--- config.mk ---
export PLATFORM = ihp-sg13g2
export DESIGN_NAME = matrix_loader
export DESIGN_NICKNAME = d
export VERILOG_FILES = /design/src/rtl/matrix_loader.sv
export SDC_FILE = /design/constraint.sdc
export NUM_CORES = 1
export LEC_CHECK = 0
export BUFFER_PORTS_ARGS = -buffer_cell sg13g2_buf_2
export CORE_UTILIZATION = 30
export CTS_BUF_LIST = sg13g2_buf_4 sg13g2_buf_8
export DETAILED_ROUTE_END_ITERATION = 7
export SETUP_SLACK_MARGIN = 0.2
export SYNTH_ARGS = -nofsm -noshare
export SYNTH_HDL_FRONTEND = slang
export SYNTH_SLANG_ARGS = --single-unit
--- constraint.sdc ---
create_clock -name clk -period 2.72 [get_ports clk]
set_clock_uncertainty 0.1 [all_clocks]
set_input_delay 0 -clock clk [delete_from_list [all_inputs] [get_ports clk]]
set_output_delay 0 -clock clk [all_outputs]
set_load 0.005 [all_outputs]
--- src/rtl/matrix_loader.sv ---
// Assembles two 3x3 operand matrices from a byte stream and strobes Load; outputs update on the edge
// that accepts the final byte. Ain_ready is low in LOAD and SETTLE, so the source holds its data.
module matrix_loader #(
   parameter int DATA_W        = 8,
   parameter int LOAD_CYCLES   = 1,
   parameter int SETTLE_CYCLES = 4
) (
   input  logic              clk,
   input  logic              Reset,
   input  logic [DATA_W-1:0] Ain,
   input  logic              Ain_valid,
   input  logic              Ain_last,
   input  logic              Clear,
   output logic              Ain_ready,
   output logic [DATA_W-1:0] A00, A01, A02, A10, A11, A12, A20, A21, A22,
   output logic [DATA_W-1:0] B00, B01, B02, B10, B11, B12, B20, B21, B22,
   output logic              Load,
   output logic              Busy,
   output logic [4:0]        Count,
   output logic              Frame_err
);

   localparam int MAXC = (LOAD_CYCLES > SETTLE_CYCLES) ? LOAD_CYCLES : SETTLE_CYCLES;
   localparam int CW   = (MAXC > 1) ? $clog2(MAXC) : 1;
   localparam logic [CW-1:0] LOAD_LAST   = CW'(LOAD_CYCLES - 1);
   localparam logic [CW-1:0] SETTLE_LAST = (SETTLE_CYCLES > 0) ? CW'(SETTLE_CYCLES - 1) : '0;

   typedef enum logic [1:0] {COLLECT, LOAD, SETTLE} state_t;

   state_t            state_q, state_d;
   logic [CW-1:0]     cyc_q, cyc_d;
   logic [4:0]        count_q, count_d;
   logic              err_q, err_d;
   logic              stage_we, out_we, xfer;
   logic [DATA_W-1:0] stage_q [17];
   logic [DATA_W-1:0] out_q   [18];

   assign xfer = Ain_valid && (state_q == COLLECT);

   always_comb begin
      state_d  = state_q;
      cyc_d    = cyc_q;
      count_d  = count_q;
      err_d    = 1'b0;
      stage_we = 1'b0;
      out_we   = 1'b0;
      case (state_q)
         COLLECT: begin
            // Clear wins over a same-cycle transfer: the byte is dropped.
            if (Clear) begin
               count_d = 5'd0;
            end else if (xfer) begin
               if (count_q == 5'd17 && Ain_last) begin
                  out_we  = 1'b1;
                  count_d = 5'd0;
                  cyc_d   = '0;
                  state_d = LOAD;
               end else if (count_q == 5'd17 || Ain_last) begin
                  err_d   = 1'b1;
                  count_d = 5'd0;
               end else begin
                  stage_we = 1'b1;
                  count_d  = count_q + 5'd1;
               end
            end
         end
         LOAD: begin
            if (cyc_q == LOAD_LAST) begin
               cyc_d   = '0;
               state_d = (SETTLE_CYCLES == 0) ? COLLECT : SETTLE;
            end else begin
               cyc_d = cyc_q + 1'b1;
            end
         end
         SETTLE: begin
            if (cyc_q == SETTLE_LAST) begin
               cyc_d   = '0;
               state_d = COLLECT;
            end else begin
               cyc_d = cyc_q + 1'b1;
            end
         end
         default: state_d = COLLECT;
      endcase
   end

   always_ff @(posedge clk or negedge Reset) begin
      if (!Reset) begin
         state_q <= COLLECT;
         cyc_q   <= '0;
         count_q <= 5'd0;
         err_q   <= 1'b0;
      end else begin
         state_q <= state_d;
         cyc_q   <= cyc_d;
         count_q <= count_d;
         err_q   <= err_d;
      end
   end

   // The final byte bypasses staging and lands directly in B22.
   always_ff @(posedge clk or negedge Reset) begin
      if (!Reset) begin
         for (int i = 0; i < 17; i++) stage_q[i] <= '0;
         for (int i = 0; i < 18; i++) out_q[i] <= '0;
      end else begin
         if (stage_we) stage_q[count_q] <= Ain;
         if (out_we) begin
            for (int i = 0; i < 17; i++) out_q[i] <= stage_q[i];
            out_q[17] <= Ain;
         end
      end
   end

   assign Ain_ready = (state_q == COLLECT);
   assign Load      = (state_q == LOAD);
   assign Busy      = (state_q != COLLECT);
   assign Count     = count_q;
   assign Frame_err = err_q;

   assign A00 = out_q[0];  assign A01 = out_q[1];  assign A02 = out_q[2];
   assign A10 = out_q[3];  assign A11 = out_q[4];  assign A12 = out_q[5];
   assign A20 = out_q[6];  assign A21 = out_q[7];  assign A22 = out_q[8];
   assign B00 = out_q[9];  assign B01 = out_q[10]; assign B02 = out_q[11];
   assign B10 = out_q[12]; assign B11 = out_q[13]; assign B12 = out_q[14];
   assign B20 = out_q[15]; assign B21 = out_q[16]; assign B22 = out_q[17];

endmodule

==> impl_results.md, run 1 <==
* Outcome: finished, final reports clean
* Post_cts resized at 0
* DRT Metal2 WL at 19.3 mm
* Worst setup margin at 0.837 ns
* Net count after synthesis at 727
* Reg power frac at 0.695
* Setup bufs post-CTS at 0
* Remaining global-route overflow at 0
* Leakage at 2960 nW
* Worst-path maximum fanout at 8
* Sw Pwr at 0.00121 W
* Ys Warns at 1
* RSZ-0062 raised after global routing: no
* Total track usage at 0.0584
* CTS tree: built
* Synthesized area per cell at 29.2 um^2
* Clock buffer depth at 3
* Die width at around 300 um
* HPWL Detailed at 30.4 mm
* Setup violators final at 0
* Routed len/inst at between 40 and 50 um
* Worst EP arrival at 1.95 ns
* IO buf count at 165
* Inst Count DP at 920
* Top post-synthesis cells by area: dfrbpq_1 68%, mux2_1 24%, buf_4 1.3%
* Final hold violations at 0
* Logic pwr share at 0.022
* Min Tclk post-route at 1.88 ns
* Max-fanout violation count at 0
* DP Area at 0.0223 mm^2
* Routed Metal3 length at 20.6 mm
* CP Launch Type: flip-flop
* Most frequent cells in the layout: 290 x dfrbpq_1, 280 x mux2_1, 170 x buf_2
* Hold buffer count at CTS at 15
* DR WL Metal4 at between 300 and 400 um
* Commonest non-fill, non-tap cell in the layout: dfrbpq_1
* Post-Syn Instances at 714
* Via count at 6188
* Hold WS at 0.214 ns
* Worst-Margin Slew at 0.601 ns
* Initial Util at 0.303
* Max VDD drop at 2.53 mV
* Top-area cell type share of the netlist area at 0.682
* H-tree depth at 3
* Reg with most FFs: stage_q
* Hold/Removal Path Class: flip-flop to flip-flop
* Worst-Skew Late Latency at 0.29 ns
* Pre-antenna DRT Iters at 4
* Root buf cell: buf_8
* Tcrit/Tclk final at 0.692
* MaxCap Viol Count at 0
* TAP cells at 0
* Core area at 0.0686 mm^2
* First-pass GRT wire length at 58.0 mm
* Nets at 996
* Std cell rows at roughly 70
* Total power divided by cell area at 357 mW/mm^2
* Number of DRC markers in iteration 0 at 191
* Remaining antenna violation count after routing at 0
* Internal cell power at 0.00727 W
* Sequential element share of the synthesized area at 0.682
* TritonCTS buffer count at 46
* DP Worst Slack at 0.848 ns
* Fin area at 0.0237 mm^2
* Post-synthesis register bit count at 290
* Synth cell types at 29
* Clock power share at 0.283
* DRC at 0
* Vias in the first global route at 7155
* Clk slew on worst S/H paths at around 0.040 ns
* Final Non-Filler Cells at 988
* Die Footprint at 0.0891 mm^2
* Number of clock sinks at 290
* Share of cells above drive strength 1 at 0.229
* Chip height at 298 um
* Setup CP Type: flip-flop to flip-flop
* Fmax at around 530 MHz
* Yosys top cell by area: dfrbpq_1
* Slew HR at 0.760
* N_diodes at 0
* Final TNS setup at 0 ns
* DR vias/cell at around 6.3
* Mapped cell area at roughly 0.021 mm^2
* CP Capture Type: flip-flop
* Switching share of total power at 0.142
* Initial antenna violation count at 0
* Layout area overhead at 14.1%
* Routed Wire Length at 40.1 mm
* Largest net degree at the start of global routing at 9
* Crit path required time at approximately 2.8 ns
* Slew Limit Fails at 0
* I/O Pins at 166
* RePlAce Congestion at 0.519
* Max reg flops at 136
-- per-layer routing --
layer,track usage,share of wire
Metal2,0.126,0.48
Metal3,0.108,0.51
Metal4,0,0.0081
Metal5,0,0
-- per-stage QoR --
step	power, W	utilization
after global placement	0.00612	0.325
after CTS	0.00851	0.346
after floorplan	0.00601	-
final	0.00848	0.346
after global routing	0.00868	0.346
after detailed placement	0.00613	0.325
-- worst max-delay path, stage by stage (launching register included) --
cell,delay (ns)
dfrbpq_1,0.24
or2_1,0.13
buf_1,0.22
or2_1,0.20
buf_1,0.24
buf_2,0.19
buf_1,0.23
mux2_1,0.22
-- cells by family after synthesis --
group | synth area share
DFF | 0.682
buffers and inverters | 0.0377
xor gates and xnor gates | 0.00209
muxes | 0.244
and+or+nand+nor | 0.0258
AOI/OAI and AO/OA | 0.00793
-- path summary, 6_finish.rpt --
kind                                          from                  endpoint  slack [ns]  cells after the start
hold reg to reg            stage_q[98]$_DFFE_PN0P_        A11[2]$_DFFE_PN0P_        0.21                      1
max in group asynchronous                    Reset        A02[3]$_DFFE_PN0P_        1.35                      6
hold / removal             stage_q[98]$_DFFE_PN0P_        A11[2]$_DFFE_PN0P_        0.21                      1
setup / recovery            state_q[0]$_DFFE_PN0P_        A02[1]$_DFFE_PN0P_        0.84                      7
setup reg to reg            state_q[0]$_DFFE_PN0P_        A02[1]$_DFFE_PN0P_        0.84                      7
min in group asynchronous                    Reset  stage_q[134]$_DFFE_PN0P_        0.25                      2
-- cell usage after synthesis --
master / count
nor4_2: 1
a21oi_1: 6
and2_1: 1
buf_1: 17
inv_8: 1
nand2b_2: 2
or4_1: 3
nor2b_1: 3
nor4_1: 1
buf_4: 18
o21ai_1: 8
nor2_1: 18
a221oi_1: 1
buf_2: 14
xnor2_1: 3
nand3b_1: 3
nand4_1: 2
inv_1: 8
mux2_1: 280
nor3_1: 3
buf_8: 7
nand2b_1: 7
dfrbpq_1: 290
buf_16: 1
or3_1: 1
nand2_1: 9
a21o_1: 1
or2_1: 4
a22oi_1: 1
-- area by class of cell --
type,instances,area (um^2)
clock buffer,49,1160
timing repair buffer,278,2470
inverter,9,61.7
fill,4180,44900
multi-input combinational,358,5830
clock inverter,4,25.4
sequential,290,14200
-- power by group through the flow --
stage | registers, W | logic, W | clock network, W
final | 0.00589 | 0.000190 | 0.00240
after global routing | 0.00589 | 0.000212 | 0.00258
after detailed placement | 0.00595 | 0.000180 | 0
after floorplan | 0.00594 | 0.0000683 | 0
after CTS | 0.00589 | 0.000195 | 0.00243
after global placement | 0.00595 | 0.000177 | 0
No activity file was read; power rests on OpenSTA's default activity.
==> inputs of run 2 (changes only) <==
--- a/config.mk
+++ b/config.mk
@@ -5,6 +5,7 @@
 export SDC_FILE = /design/constraint.sdc
 export NUM_CORES = 1
 export LEC_CHECK = 0
+export ABC_AREA = 1
 export BUFFER_PORTS_ARGS = -buffer_cell sg13g2_buf_2
 export CORE_UTILIZATION = 30
 export CTS_BUF_LIST = sg13g2_buf_4 sg13g2_buf_8
==> constraint.sdc (replaced) <==
create_clock -name clk -period 1.65 [get_ports clk]
set_clock_uncertainty 0.1 [all_clocks]
set_input_delay 0 -clock clk [delete_from_list [all_inputs] [get_ports clk]]
set_output_delay 0 -clock clk [all_outputs]
set_load 0.005 [all_outputs]
==> impl_results.md, run 2 <==
* Outcome: finished, final reports clean
* MaxCap Viol Count at 0 (unchanged)
* CP Launch Type: flip-flop
* DR WL Metal4 at 496 um (+52%)
* Hold/Removal Path Class: input pin to flip-flop
* Worst R2R Start: state_q[1]$_DFFE_PN0P_
* Synth cell types at 27 (-6.9%)
* Most instantiated cells after synthesis: 396 x nand2_1, 290 x dfrbpq_1, 179 x o21ai_1
* Routed len/inst at 29.1 um (-28%)
* Setup CP Type: flip-flop to flip-flop
* Fmax at 700 MHz (+32%)
* TAP cells at 0 (unchanged)
* Final TNS setup at 0 ns (unchanged)
* Vias in the first global route at 9887 (+38%)
* Worst-Skew Late Latency at 0.30 ns (about the same)
* Top post-synthesis cells by area: dfrbpq_1 63%, nand2_1 13%, o21ai_1 7.2%
* Routed Metal3 length at 23.2 mm (+13%)
* Slew Limit Fails at 0 (unchanged)
* Number of DRC markers in iteration 0 at 400 (+110%)
* Reg2reg path depth at 11 (+4)
* TritonCTS buffer count at 46 (unchanged)
* Slew HR at 0.861 (+0.101)
* Most frequent cells in the layout: 388 x nand2_1, 285 x dfrbpq_1, 215 x buf_2
* Post-synthesis register bit count at 290 (unchanged)
* Crit path from: state_q[1]$_DFFE_PN0P_
* Tcrit/Tclk final at 0.866 (+0.174)
* Crit path capture: stage_q[106]$_DFFE_PN0P_
* Synth Flop Type: dfrbpq_1
* Die width at 310 um (+3.9%)
* Largest net degree at the start of global routing at 9 (unchanged)
* Post-layout util at 0.356 (+0.00976)
* Nets at 1664 (+67%)
* H-tree depth at 3 (unchanged)
* Worst EP arrival at 1.51 ns (-0.44 ns)
* Max-fanout violation count at 0 (unchanged)
* IO buf count at 165 (unchanged)
* Net count after synthesis at 1312 (+80%)
* Clock buffer depth at 3 (unchanged)
* FF-to-FF End: stage_q[106]$_DFFE_PN0P_
* Reg area at 0.0142 mm^2 (about the same)
* Reg with most FFs: stage_q
* Min Tclk post-route at 1.43 ns (-0.454 ns)
* Worst-Margin Slew at 0.348 ns (-0.253 ns)
* Yosys top cell by area: dfrbpq_1
* Core area at 0.0747 mm^2 (+8.9%)
* Leakage at 3150 nW (+6.4%)
* RSZ-0062 raised after global routing: yes
* Post-Syn Instances at 1299 (+82%)
* Top-area cell type share of the netlist area at 0.626 (-0.0562)
* Remaining antenna violation count after routing at 0 (unchanged)
* Area taken by multi-input logic gates at 0.00627 mm^2 (+7.7%)
* Ys Warns at 1 (unchanged)
* Top routing layer in use: Metal5
* CTS tree: built
* Pre-antenna DRT Iters at 4 (unchanged)
* Setup violators final at 0 (unchanged)
* Max VDD drop at 15.2 mV (+500%)
* Via count at 9631 (+56%)
* Final hold violations at 0 (unchanged)
* Commonest non-fill, non-tap cell in the layout: nand2_1
* DRT Metal2 WL at 24.5 mm (+27%)
* Filler cell count at 4737 (+13%)
* First-pass GRT wire length at 72.2 mm (+25%)
* Die Footprint at 0.0961 mm^2 (+7.9%)
* RePlAce Congestion at 0.517 (-0.42%)
* Initial Util at 0.304 (about the same)
* DR vias/cell at 5.82 (-7.1%)
* HPWL Detailed at 36.9 mm (+21%)
* I/O Pins at 166 (unchanged)
* Synthesized area per cell at 17.5 um^2 (-40%)
* Std cell rows at 72 (+4.3%)
* Chip height at 310 um (+3.9%)
* Root buf cell: buf_8
* Mapped cell area at 0.0227 mm^2 (+9.0%)
* Max reg flops at 136 (unchanged)
* Total track usage at 0.0646 (+0.00616)
* DRC at 0 (unchanged)
* Most common cell in the netlist: nand2_1
* Remaining global-route overflow at 0 (unchanged)
* R2r setup slk at 0.22 ns (-0.62 ns)
* CP Capture Type: flip-flop
* N_diodes at 0 (unchanged)
* Sequential element share of the synthesized area at 0.626 (-0.0562)
* Clk slew on worst S/H paths at 0.03 ns (about the same)
* Share of cells above drive strength 1 at 0.208 (-0.0204)
* Layout area overhead at 17.2%
* Crit path required time at 1.73 ns (-1.06 ns)
* Worst-path maximum fanout at 8 (unchanged)
* Routed Wire Length at 48.2 mm (+20%)
* Total power divided by cell area at 571 mW/mm^2 (+60%)
* Number of clock sinks at 290 (unchanged)
* Initial antenna violation count at 0 (unchanged)
* Worst hold stages at 5 (+4)
==> run 2: changes by cell type after synthesis, sizes merged, moves of 6 or more <==
cell | previous run | this run
nand2 | 9 | 398
nand2b | 9 | 3
nand3 | 0 | 18
nand4 | 2 | 105
buf | 57 | 110
mux2 | 280 | 0
inv | 9 | 161
nor2 | 18 | 11
o21ai | 8 | 179
==> run 2: worst min-delay path by stage <==
stage                      start                      end  slack [ns]
after detailed placement  Ain[3]  stage_q[91]$_DFFE_PN0P_        0.14
after CTS                  Clear       A20[6]$_DFFE_PN0P_        0.07
after global routing       Clear     Count[4]$_DFFE_PN0P_        0.05
after global placement    Ain[3]  stage_q[91]$_DFFE_PN0P_        0.13
final                      Clear     Count[4]$_DFFE_PN0P_        0.07
after floorplan            Reset       A00[0]$_DFFE_PN0P_      -0.003
==> run 2: cell families (layout without fill, tap and decap cells) <==
kind of cell | Yosys count | after routing | share of synthesized area
simple gates | 551 | 551 | 0.197
compound gates | 185 | 185 | 0.0743
buf+inv | 271 | 628 | 0.101
xor+xnor | 2 | 2 | 0.00128
flops | 290 | 290 | 0.626
==> run 2: metrics by stage <==
| stage | hold WS [ns] | setup slack [ns] | total power (W) | std cells | area (um^2) |
|---|---|---|---|---|---|
| 2_1_floorplan | -0.00299 | 0.401 | 0.0108 | 1299 | 22700 |
| 3_3_place_gp | 0.131 | 0.142 | 0.0112 | 1565 | 24600 |
| 3_5_place_dp | 0.138 | 0.0917 | 0.0112 | 1565 | 24600 |
| 4_1_cts | 0.0713 | 0.190 | 0.0152 | 1636 | 26100 |
| 5_1_grt | 0.0475 | 0.137 | 0.0157 | 1656 | 26600 |
| 6_report | 0.0666 | 0.222 | 0.0152 | 1656 | 26600 |
==> run 2: cell type report <==
| type | count | share of cell area |
|---|---|---|
| sequential | 290 | 0.535 |
| inverter | 161 | 0.0332 |
| clock inverter | 4 | 0.000955 |
| clock buffer | 49 | 0.0435 |
| multi-input combinational | 738 | 0.236 |
| timing repair buffer | 414 | 0.152 |
==> run 2: layer usage <==
metal / up-vias / track usage
Metal4: 2 / 0.0000879
Metal5: - / 0
Metal1: 5108 / -
Metal2: 4421 / 0.149
Metal3: 100 / 0.112
==> run 2: what timing repair did <==
item	in CTS	in global routing
setup endpoints to repair	157	254
pin swaps	0	10
gates resized for setup	19	87
setup buffers	1	20
hold buffers	17	0
endpoints found under the hold margin	44	0
==> run 2: critical path, cell delays in order, from the launching register on <==
cell and delay [ns]:
dfrbpq_2 0.20, nor2_2 0.12, buf_2 0.11, nand2_2 0.05
nor3_2 0.12, buf_2 0.13, buf_8 0.09, buf_1 0.08
nand3_1 0.09, buf_4 0.12, nand2_1 0.04, nand2_1 0.06
==> run 2: where the power goes <==
part / internal [W] / switching, W
clock network: 0.00220 / 0.00177
registers: 0.0100 / 0.000136
logic: 0.000357 / 0.000708
total: 0.0126 / 0.00262
==> inputs of run 3 (changes only) <==
==> constraint.sdc (replaced) <==
create_clock -name clk -period 1.65 [get_ports clk]
set_clock_uncertainty 0.1 [all_clocks]
set_input_delay 0.33 -clock clk [delete_from_list [all_inputs] [get_ports clk]]
set_output_delay 0.33 -clock clk [all_outputs]
set_load 0.005 [all_outputs]
==> impl_results.md, run 3 (synthesis results as in run 2) <==
* Die Footprint at 0.0961 mm^2 (unchanged)
* Most frequent cells in the layout: 396 x nand2_1, 284 x dfrbpq_1, 243 x buf_2
* Commonest non-fill, non-tap cell in the layout: nand2_1
* Area taken by multi-input logic gates at 0.00623 mm^2 (-0.75%)
* Root buf cell: buf_8
* Die width at 310 um (unchanged)
* Number of DRC markers in iteration 0 at 446 (+12%)
* Max reg flops at 136 (unchanged)
* Final TNS setup at 0 ns (unchanged)
* Remaining antenna violation count after routing at 0 (unchanged)
* Setup CP Type: flip-flop to flip-flop
* Hold/Removal Path Class: input pin to flip-flop
* Layout area overhead at 15.8%
* Reg area at 0.0142 mm^2 (about the same)
* Clk slew on worst S/H paths at 0.03 ns (about the same)
* Remaining global-route overflow at 0 (unchanged)
* MaxCap Viol Count at 0 (unchanged)
* Max-fanout violation count at 0 (unchanged)
* Fmax at 735 MHz (+5.0%)
* N_diodes at 0 (unchanged)
* Number of clock sinks at 290 (unchanged)
* Max VDD drop at 8.39 mV (-45%)
* Core area at 0.0747 mm^2 (unchanged)
* TAP cells at 0 (unchanged)
* Outcome: finished, final reports clean
* Leakage at 3160 nW (+0.15%)
* Total power divided by cell area at 580 mW/mm^2 (+1.6%)
* Inst Count DP at 1575 (+0.64%)
* Worst-path maximum fanout at 8 (unchanged)
* CP Capture Type: flip-flop
* Initial antenna violation count at 0 (unchanged)
* Routed Wire Length at 48.6 mm (+0.85%)
* HPWL Detailed at 37.0 mm (+0.35%)
* Pre-antenna DRT Iters at 5 (+1)
* Share of cells above drive strength 1 at 0.215 (+0.00678)
* Top routing layer in use: Metal4
* Post-layout util at 0.351 (-0.00444)
* Reg with most FFs: stage_q
* CP Launch Type: flip-flop
* DRT Metal2 WL at 24.2 mm (-1.0%)
* Total track usage at 0.0655 (+0.000867)
* Final hold violations at 0 (unchanged)
* Clock buffer depth at 3 (unchanged)
* Min Tclk post-route at 1.36 ns (-0.0685 ns)
* Final Non-Filler Cells at 1641 (-0.91%)
* Setup violators final at 0 (unchanged)
* Via count at 9546 (-0.88%)
* IO buf count at 165 (unchanged)
* Routed len/inst at 29.6 um (+1.8%)
* Hold buffer count at CTS at 0 (-17)
* H-tree depth at 3 (unchanged)
* RSZ-0062 raised after global routing: yes
* Slew Limit Fails at 0 (unchanged)
* DRC at 0 (unchanged)
* Worst-Skew Late Latency at 0.30 ns (about the same)
* Worst-Margin Slew at 0.350 ns (+0.00143 ns)
* DR vias/cell at 5.82 (about the same)
* Slew HR at 0.860 (about the same)
* RePlAce Congestion at 0.516 (-0.19%)
* Largest net degree at the start of global routing at 9 (unchanged)
* I/O Pins at 166 (unchanged)
* Vias in the first global route at 10100 (+2.4%)
* Crit path required time at 1.73 ns (about the same)
* Initial Util at 0.304 (unchanged)
* Nets at 1649 (-0.90%)
* First-pass GRT wire length at 73.3 mm (+1.5%)
* Chip height at 310 um (unchanged)
* Std cell rows at 72 (unchanged)
* DR WL Metal4 at 893 um (+80%)
* Filler cell count at 4794 (+1.2%)
* Tcrit/Tclk final at 0.824 (-0.0415)
* Routed Metal3 length at 23.5 mm (+1.2%)
* Worst EP arrival at 1.44 ns (-0.07 ns)
* CTS tree: built
* TritonCTS buffer count at 46 (unchanged)
run 3: cell count changes in the layout (fill, tap and decap cells not counted), moves of 3 or more:
cell and delta:
nor3_1 +3, nor3_2 -3, nand2_1 +8, buf_1 -15
buf_4 -12, buf_2 +28, buf_8 +3, nand2_2 -8
dlygate4sd3_1 -16
run 3: worst paths after layout:
check,from,end,slack (ns),depth (start not counted)
worst min-delay path,Ain[5],stage_q[13]$_DFFE_PN0P_,0.17,3
worst max-delay path,state_q[1]$_DFFE_PN0P_,stage_q[7]$_DFFE_PN0P_,0.29,9
worst max register to register,state_q[1]$_DFFE_PN0P_,stage_q[7]$_DFFE_PN0P_,0.29,9
min in group asynchronous,Reset,stage_q[3]$_DFFE_PN0P_,0.31,2
worst min register to register,B01[0]$_DFFE_PN0P_,B01[0]$_DFFE_PN0P_,0.19,2
max in group asynchronous,Reset,stage_q[8]$_DFFE_PN0P_,0.66,5
run 3: worst max-delay path: stages, from the launching register on:
cell and delay (ns):
dfrbpq_2 0.20, nor2_2 0.12, buf_1 0.11, nand2_1 0.07
nor3_2 0.10, buf_8 0.12, buf_2 0.13, buf_8 0.10
nand4_1 0.12, nand2_1 0.07
run 3: cell type report:
class | instances | area share
timing repair buffer | 399 | 0.142
sequential | 290 | 0.541
inverter | 161 | 0.0337
multi-input combinational | 738 | 0.237
clock buffer | 50 | 0.0449
clock inverter | 3 | 0.000622
run 3: metrics by stage:
step | hold WS (ns) | cell area [um^2] | total power (W) | worst slack (ns)
finish | 0.166 | 26300 | 0.0152 | 0.290
global route | 0.137 | 26300 | 0.0157 | 0.175
CTS | 0.142 | 26100 | 0.0153 | 0.210
detailed placement | 0.179 | 24800 | 0.0113 | -0.0233
global placement | 0.177 | 24800 | 0.0113 | -0.0314
floorplan | 0.166 | 22700 | 0.0108 | 0.318
run 3: routing by layer:
layer,global-route usage,up-vias
Metal5,0,-
Metal4,0.00114,0
Metal3,0.116,134
Metal2,0.148,4338
Metal1,-,5074
run 3: power by group:
group	total, W	internal (W)	switching, W
sequential	0.0101	0.0100	0.000136
clock	0.00402	0.00224	0.00178
combinational	0.00107	0.000354	0.000718
total	0.0152	0.0126	0.00263
run 3: repair_timing:
item | in CTS | in global routing
pin swaps | 1 | 4
setup buffers | 3 | 10
gates resized for setup | 6 | 43
setup endpoints to repair | 110 | 236
gates cloned | 0 | 0
